## config.mk

```make
export PLATFORM = asap7
export DESIGN_NAME = err_collector
export DESIGN_NICKNAME = d
export VERILOG_FILES = /design/src/rtl/err_collector.sv
export SDC_FILE = /design/constraint.sdc
export NUM_CORES = 1
export LEC_CHECK = 0
export BUFFER_PORTS_ARGS = -buffer_cell BUFx2_ASAP7_75t_R
export CELL_PAD_IN_SITES_DETAIL_PLACEMENT = 1
export CELL_PAD_IN_SITES_GLOBAL_PLACEMENT = 2
export CORE_MARGIN = 0.75
export CORE_UTILIZATION = 27
export CORNER = TC
export DETAILED_ROUTE_END_ITERATION = 10
export GPL_TIMING_DRIVEN = 1
export PLACE_DENSITY = 0.8
export SYNTH_ARGS = -nofsm -noshare
export SYNTH_HDL_FRONTEND = slang
export SYNTH_SLANG_ARGS = --single-unit
```

## constraint.sdc

```tcl
# times in ps, capacitances in fF
create_clock -name clk_i -period 190 [get_ports clk_i]
set_input_delay 38 -clock clk_i [delete_from_list [all_inputs] [get_ports clk_i]]
set_output_delay 38 -clock clk_i [all_outputs]
set_load 2 [all_outputs]
```

## src/rtl/err_collector.sv

```systemverilog
// Error collector: sticky per-source error flags, first-failing index capture,
// new-episode irq pulse and a clear handshake. Optional macro ERR_COLLECTOR_CNT_EN adds cnt_o.
module err_collector #(
    parameter int NUM_SRC = 4,
    parameter int CNT_W   = 8,
    localparam int IDX_W  = (NUM_SRC > 1) ? $clog2(NUM_SRC) : 1
) (
    input  logic               clk_i,
    input  logic               rst_i,
    input  logic [NUM_SRC-1:0] err_i,
    input  logic               clr_req_i,
    output logic               clr_ack_o,
    output logic [NUM_SRC-1:0] sticky_o,
    output logic [IDX_W-1:0]   first_idx_o,
    output logic               first_vld_o,
    output logic               irq_o,
    (* tmrx_error_sink *)
    output logic               err_o,
`ifdef ERR_COLLECTOR_CNT_EN
    output logic [CNT_W-1:0]   cnt_o,
`endif
    output logic [1:0]         dbg_state_o
);

    localparam logic [1:0] ST_IDLE  = 2'b00;
    localparam logic [1:0] ST_ERR   = 2'b01;
    localparam logic [1:0] ST_CLEAR = 2'b10;

    // Clear handshake: the requester holds clr_req_i high until it sees
    // clr_ack_o, which is high for exactly the one cycle spent in CLEAR.

    logic [1:0]         state_q, state_d;
    logic [NUM_SRC-1:0] sticky_q, sticky_d;
    logic [IDX_W-1:0]   idx_q, idx_d;
    logic               vld_q, vld_d;
    logic               irq_q, irq_d;
    logic               any_err;
    logic [IDX_W-1:0]   low_idx;

    assign any_err = |err_i;

    // Scan high-to-low so the lowest set index wins.
    always_comb begin
        low_idx = '0;
        for (int i = NUM_SRC - 1; i >= 0; i--) begin
            if (err_i[i]) low_idx = IDX_W'(i);
        end
    end

    always_comb begin
        state_d  = state_q;
        sticky_d = sticky_q;
        idx_d    = idx_q;
        vld_d    = vld_q;
        irq_d    = 1'b0;
        case (state_q)
            ST_CLEAR: begin
                // Wipe captured state, then treat this cycle's errors as if in IDLE.
                sticky_d = err_i;
                vld_d    = any_err;
                idx_d    = any_err ? low_idx : '0;
                irq_d    = any_err;
                state_d  = any_err ? ST_ERR : ST_IDLE;
            end
            ST_ERR: begin
                sticky_d = sticky_q | err_i;
                if (clr_req_i) state_d = ST_CLEAR;
            end
            default: begin
                sticky_d = sticky_q | err_i;
                if (any_err) begin
                    vld_d = 1'b1;
                    idx_d = low_idx;
                end
                if (clr_req_i) begin
                    state_d = ST_CLEAR;
                end else if (any_err) begin
                    state_d = ST_ERR;
                    irq_d   = 1'b1;
                end
            end
        endcase
    end

    always_ff @(posedge clk_i or posedge rst_i) begin
        if (rst_i) begin
            state_q  <= ST_IDLE;
            sticky_q <= '0;
            idx_q    <= '0;
            vld_q    <= 1'b0;
            irq_q    <= 1'b0;
        end else begin
            state_q  <= state_d;
            sticky_q <= sticky_d;
            idx_q    <= idx_d;
            vld_q    <= vld_d;
            irq_q    <= irq_d;
        end
    end

`ifdef ERR_COLLECTOR_CNT_EN
    logic [CNT_W-1:0] cnt_q, cnt_d;

    // Counts cycles with any error, not individual sources; saturates at all-ones.
    always_comb begin
        cnt_d = cnt_q;
        if (state_q == ST_CLEAR) begin
            cnt_d = any_err ? CNT_W'(1) : '0;
        end else if (any_err && (cnt_q != '1)) begin
            cnt_d = cnt_q + CNT_W'(1);
        end
    end

    always_ff @(posedge clk_i or posedge rst_i) begin
        if (rst_i) cnt_q <= '0;
        else       cnt_q <= cnt_d;
    end

    assign cnt_o = cnt_q;
`endif

    assign clr_ack_o   = (state_q == ST_CLEAR);
    assign sticky_o    = sticky_q;
    assign first_idx_o = idx_q;
    assign first_vld_o = vld_q;
    assign irq_o       = irq_q;
    assign err_o       = |sticky_q;
    assign dbg_state_o = state_q;

endmodule

```

# Yosys cells after proc, flatten, opt, wreduce, memory -nomap -nowiden
# Index checks and enable logic that the tools add are counted.
[totals]
ff_bits = 10
output_inout_bits = 12
word_cells = 34
[op_classes]
n_mux = 18
bitwise = 2
n_reduce_logical = 6
eq_ne = 3
[ops]
columns = ["op", "count"]
rows = [
  ["$mux 2", 9],
  ["$pmux 2 s2", 2],
  ["$reduce_or 4->1", 2],
  ["$mux 1", 4],
  ["$mux 4", 1],
  ["$or 4x4->4", 1],
  ["$pmux 1 s2", 2],
  ["$reduce_and 2->1", 2],
  ["$reduce_bool 3->1", 1],
  ["$eq 2x1->1 const B", 1],
  ["$eq 2x2->1 const B", 1],
  ["$ne 2x2->1 const B", 1],
  ["$reduce_bool 2->1", 1],
  ["$not 1->1", 1],
]

# Depth between registers and ports, before layout
# Gate-level depths: netlist of run 1.
[logic_depth]
word_depth = 6
ltp_mapped = 4
depth_no_buf = 4

# Least setup slack after synthesis of run 1
# No wires, ideal clock.
[synth_timing]
path_type = "input-to-reg"
start = "input err_i[2]"
end = "register idx_q[1], in the netlist first_idx_o[1]"
path_slack_ps = -9.8
stages = 4
t_arrival_ps = 191.0
cell_sequence = "OR4x2 AO21x2 OA211x2 OR3x1"
[synth_via]
elab_chain_len = 5
[synth_lines]
columns = ["element", "line", "rtl"]
rows = [
  ["start, declared", "10", "input logic [NUM_SRC-1:0] err_i,"],
  ["$mux 2 (3 in series)", "46", "if (err_i[i]) low_idx = IDX_W'(i);"],
  ["$mux 2, on equally long branches", "71, 61", ""],
  ["$pmux 2 s2", "56", "case (state_q)"],
  ["end signal, assigned", "95", "idx_q <= idx_d;"],
  ["end, declared", "34", "logic [IDX_W-1:0] idx_q, idx_d;"],
]
# Parallel ways exist; a longest one is shown, timed or not. The select of a mux whose other input is x is not followed.
# A chain may end at the register's enable or synchronous reset.

# Final worst setup path of run 1
[layout_timing]
start = "register state_q[0], in the netlist dbg_state_o[0]"
end = "output dbg_state_o[0]"
[layout_lines]
columns = ["element", "line", "rtl"]
rows = [
  ["start, declared", "32", "logic [1:0] state_q, state_d;"],
  ["start signal, assigned", "93", "state_q <= state_d;"],
  ["end, declared", "22", "output logic [1:0] dbg_state_o"],
]
# No word-level cell between the ends.

==> results of run 1 <==
## worst max-delay path: stages (launching register included)
cell and delay (ps):
DFFASRHQNx1 74, INVx1 26, BUFx2 27
## cells in the final DEF (no fill, tap or decap), types with 2 or more instances in the layout
cell type and n:
OA211x2 2, BUFx3 15, OA21x2 2, OR3x1 2, NOR2x1 3, DFFASRHQNx1 10
AO21x1 6, INVx1 16, BUFx2 18, TIEHIx1 10
## layout make-up
| cell class | count | area, um2 | area share, % |
|---|---|---|---|
| flip-flops and latches | 10 | 3.79 | 33.7 |
| clock buffers | 3 | 0.219 | 1.95 |
| inverters | 17 | 0.758 | 6.74 |
| tie cells | 10 | 0.437 | 3.89 |
| well taps | 36 | 1.05 | 9.34 |
| repair buffers | 31 | 2.55 | 22.7 |
| multi-input cells | 24 | 2.43 | 21.7 |
## kinds of logic after synthesis
| family | count (synthesis) | synth area share (%) |
|---|---|---|
| buffers and inverters | 18 | 11.5 |
| AOI/OAI and AO/OA | 14 | 20.8 |
| DFF | 10 | 53.5 |
| and+or+nand+nor | 9 | 11.7 |
| adders and majority gates | 1 | 1.85 |
| other | 1 | 0.617 |
## registers in the layout, summed over array words and instances, names as in the netlist
name         flops
dbg_state_o      2
first_idx_o      2
first_vld_o      1
irq_o            1
sticky_o         4
## cell usage after synthesis
library cell,instances,area [um2]
AND3x1,1,0.0875
AND4x1,1,0.102
AO21x1,6,0.525
AO21x2,1,0.102
AOI22x1,1,0.146
BUFx2,1,0.0729
DFFASRHQNx1,10,3.79
INVx1,17,0.744
MAJx2,1,0.131
NAND2x1,1,0.0875
NOR2x1,3,0.262
OA211x2,2,0.233
OA21x2,2,0.204
OA22x2,1,0.146
OAI21x1,1,0.117
OR3x1,2,0.175
OR4x2,1,0.117
TIEHIx1,1,0.0437
## path summary, 6_finish.rpt
kind	start	end	slack (ps)	cells after the start
max reg2reg	dbg_state_o[1]$_DFFE_PP0P_	first_idx_o[0]$_DFFE_PP0P_	-6	6
min	clr_req_i	dbg_state_o[0]$_DFFE_PP0P_	14	2
max	dbg_state_o[0]$_DFFE_PP0P_	dbg_state_o[0]	-15	2
max in group asynchronous	rst_i	dbg_state_o[0]$_DFFE_PP0P_	155	2
min reg2reg	first_idx_o[0]$_DFFE_PP0P_	first_idx_o[0]$_DFFE_PP0P_	69	2
min in group asynchronous	rst_i	sticky_o[3]$_DFF_PP0_	14	2
## power by group through the flow
stage                     Combinational (uW)  Clock [uW]  Sequential [uW]
after global placement                  38.5           0             62.6
after floorplan                         22.7           0             61.5
final                                   42.6        37.2             61.1
after global routing                    45.1        39.3             61.5
after CTS                               42.0        36.9             61.1
after detailed placement                38.7           0             62.8
## what timing repair did
item                                   CTS  global route
pin swaps                                1             1
setup endpoints to repair                4             6
gates resized for setup                  5             0
endpoints found under the hold margin    0             0
setup buffers                            2             1
## per-stage QoR
step                hold WS (ps)  utilization [%]
floorplan                   35.2                -
global placement            57.9             43.1
detailed placement          57.9             43.1
CTS                         13.6             45.2
global route                12.7             45.6
finish                      13.9             45.6
## metal layers
| layer | track usage (%) | wire, um | vias up |
|---|---|---|---|
| M4 | 2.77 | 12 | 15 |
| M7 | 0 | 0 | - |
| M3 | 10.0 | 81 | 36 |
| M6 | 0 | 0 | 0 |
| M2 | 9.52 | 57 | 341 |
| M1 | - | - | 240 |
| M5 | 2.56 | 9 | 0 |
==> results.cfg, run 1 <==
[job]
cap_viol_max_count = 0

[drt]
drtIter0Drc = 7
drtAntennaViolNets = 0
drc = 0
postRouteWirelength_um = 160
routedWlPerCell_um = 1.22
vias = 632
dr.pass1.iters = 2
vias_per_cell = 4.82

[grt]
overflow = 0
grt_first_pass_wirelength_um = 262
grt_max_degree = 11
grtUsageTotal_pct = 5.06
grt_pass1_vias = 639

[layout]
num_antenna_cells = 0
syn2layout_area_growth_pct = 58.6
layout.nets = 104
layoutNonFillerInstCount = 131
finalInstanceArea_um2 = 11.2
fill_cells = 182
drive_above_1_share_pct = 45.3

[setup_path]
end_kind = primary output
cp.arrival_ps = 167
path_class = flop to primary output
start_kind = flop
crit_path_max_fanout = 4
cp.required_ps = 152

[timing]
hold_viol = 0
max-slew-margin-rel_pct = 73.1
tns_ps = -63.0
fmax_mhz = 4880
grt_setup_unrepaired = yes
setup-violations-final = 6
maxSlewViolCount = 0
post-route-period-util_pct = 108
tightest_slew_ps = 86.1
clock_skew_ps = 1.74
period_needed_ps = 205
fin_ws_ps = -15.0

[clock_tree]
ctsHoldBuffers = 0
cts_buffers = 3
cts_num_sinks = 10
clk_latency_ps = 39
cts-root-buf = BUFx2
ctsHtreeMaxLevel = 1
clk_transition_reported_paths_ps = 19
cts_max_path_buffers = 2
cts_tree = built

[power_and_ir_drop]
peakVddDrop_mv = 3.35
pwr-share-clk_pct = 26.4
p_per_area_mw_per_mm2 = 12500
p_leak_uw = 0.00824
power.share.switching_pct = 31.9
seqPwrFrac_pct = 43.3
p_sw_uw = 45.0
p_int_uw = 95.9
comb_power_share_pct = 30.2
total_power_uw = 141

[status]
violations = setup timing
status = finished, violations left

[place]
io_buffers = 18
placed_area_um2 = 10.6
dpl_worst_slack_ps = -10.8
dp_hpwl_um = 127
dp.cells = 125
gp_congestion = 0.461

[yosys]
ys_ff_latch = 10
syn_area_per_cell_um2 = 0.134
synthCells = 53
yosys_warnings = 1
yosysUniqueCellTypes = 18
yosysSeqAreaShare_pct = 53.5
synth_area_um2 = 7.09

[floorplanning]
io_pins = 19
die_y_um = 6.62
dieWidth_um = 6.62
die_area_um2 = 43.9
start_util_pct = 28.7
coreArea_um2 = 24.7
row_count = 18

[worst_hold_path]
holdCritPathClass = input port to flop
(Power assumes the default switching activity.)
==> run 2, diff against run 1 <==
- CORE_ASPECT_RATIO: default -> 1.5
==> results.cfg, run 2 (synthesized netlist as in run 1, its figures left out) <==
[timing]
fmax_mhz = 4780
grt_setup_unrepaired = yes
period_needed_ps = 209
post-route-period-util_pct = 110
fin_ws_ps = -19.2
clock_skew_ps = 2.69
setup-violations-final = 6
max-slew-margin-rel_pct = 73.6
tightest_slew_ps = 84.6
maxSlewViolCount = 0
hold_viol = 0
tns_ps = -66.5

[setup_path]
path_class = flop to primary output
start_kind = flop
crit_path_max_fanout = 4
end_kind = primary output
crit_slowest_cell = DFFASRHQNx1
cp.required_ps = 152
critPathMaxStageDelay_ps = 67
cp.arrival_ps = 171
crit_chain = BUFx6f, NAND2x2, INVx2, BUFx3

[floorplanning]
row_count = 23
die_y_um = 7.77
dieWidth_um = 5.68
coreArea_um2 = 25.8
die_area_um2 = 44.2
io_pins = 19
start_util_pct = 27.4

[layout]
fill_cells = 211
final_util_pct = 47.3
final_cell_mix = BUFx3 (20), BUFx2 (16), INVx1 (14)
num_antenna_cells = 0
syn2layout_area_growth_pct = 72.2
layoutNonFillerInstCount = 146
layout_commonest_cell = BUFx3
drive_above_1_share_pct = 51.0
largest_register_ff_count = 4
layout.nets = 109

[power_and_ir_drop]
total_power_uw = 146
peakVddDrop_mv = 4.35
power.share.switching_pct = 31.1
seqPwrFrac_pct = 41.6
pwr-share-clk_pct = 24.5
p_leak_uw = 0.00931
comb_power_share_pct = 33.8
p_int_uw = 101
p_sw_uw = 45.5
p_per_area_mw_per_mm2 = 12000

[drt]
vias_per_cell = 4.34
dr.pass1.iters = 2
postRouteWirelength_um = 169
vias = 634
drtAntennaViolNets = 0
drtIter0Drc = 1
routedWlPerCell_um = 1.16
drc = 0

[worst_hold_path]
holdCritPathClass = input port to flop

[clock_tree]
clk_latency_ps = 39
cts-root-buf = BUFx2
cts_buffers = 3
ctsHtreeMaxLevel = 1
cts_tree = built
clk_transition_reported_paths_ps = 18
ctsHoldBuffers = 0
cts_max_path_buffers = 2
cts_num_sinks = 10

[grt]
grtUsageTotal_pct = 5.32
grt_first_pass_wirelength_um = 271
grt_pass1_vias = 656
grt_max_degree = 11
overflow = 0

[place]
dp.cells = 136
io_buffers = 18
dpl_worst_slack_ps = -11.8
dp_hpwl_um = 142
gp_congestion = 0.468

[status]
violations = setup timing
status = finished, violations left

[job]
cap_viol_max_count = 0
run 2: through the flow:
stage / hold WS [ps] / cell area [um2]
6_report: 13.0 / 12.2
5_1_grt: 11.0 / 12.2
4_1_cts: 13.0 / 11.6
3_5_place_dp: 58.7 / 11.1
3_3_place_gp: 58.2 / 11.1
2_1_floorplan: 35.2 / 7.48
run 2: cell type report:
type / instances / area [um2] / area share, %
Tap cell: 46 / 1.34 / 11.0
Clock buffer: 3 / 0.219 / 1.79
Sequential cell: 10 / 3.79 / 31.1
Multi-Input combinational cell: 24 / 2.49 / 20.4
Timing Repair Buffer: 36 / 3.13 / 25.7
Inverter: 17 / 0.787 / 6.45
Tie cell: 10 / 0.437 / 3.58
run 2: critical path, delay by kind of cell (launching register included):
family	cells	cell delay, ps
and+or+nand+nor	1	12
buffers and inverters	3	53
DFF	1	67
run 2: per-layer routing:
layer / global-route usage (%) / up-vias / wire length, um
M1: - / 250 / -
M2: 8.66 / 347 / 49
M3: 11.6 / 24 / 92
M4: 2.12 / 13 / 15
M5: 3.43 / 0 / 11
M6: 0 / 0 / 0
M7: 0 / - / 0
run 2: final timing paths:
| path | slack [ps] | endpoint | from | cells after the start |
|---|---|---|---|---|
| max in group asynchronous | 154 | sticky_o[0]$_DFF_PP0_ | rst_i | 2 |
| worst min register to register | 71 | first_idx_o[0]$_DFFE_PP0P_ | first_idx_o[0]$_DFFE_PP0P_ | 2 |
| worst max register to register | -8 | first_idx_o[0]$_DFFE_PP0P_ | dbg_state_o[1]$_DFFE_PP0P_ | 6 |
| worst max-delay path | -19 | clr_ack_o | dbg_state_o[0]$_DFFE_PP0P_ | 4 |
| min in group asynchronous | 14 | sticky_o[2]$_DFF_PP0_ | rst_i | 2 |
| worst min-delay path | 13 | dbg_state_o[0]$_DFFE_PP0P_ | clr_req_i | 2 |
run 2: power by group through the flow:
stage	combinational, uW	clock (uW)	sequential, uW
floorplan	22.7	0	61.5
global placement	40.9	0	62.1
detailed placement	41.2	0	62.3
CTS	44.5	36.4	60.9
global route	52.2	39.6	61.1
finish	49.4	35.8	60.8
run 2: repair_timing:
item,in CTS,in global routing
setup buffers,2,5
hold endpoints to repair,0,0
resized for setup,7,5
setup endpoints to repair,4,6
pin swaps,1,2
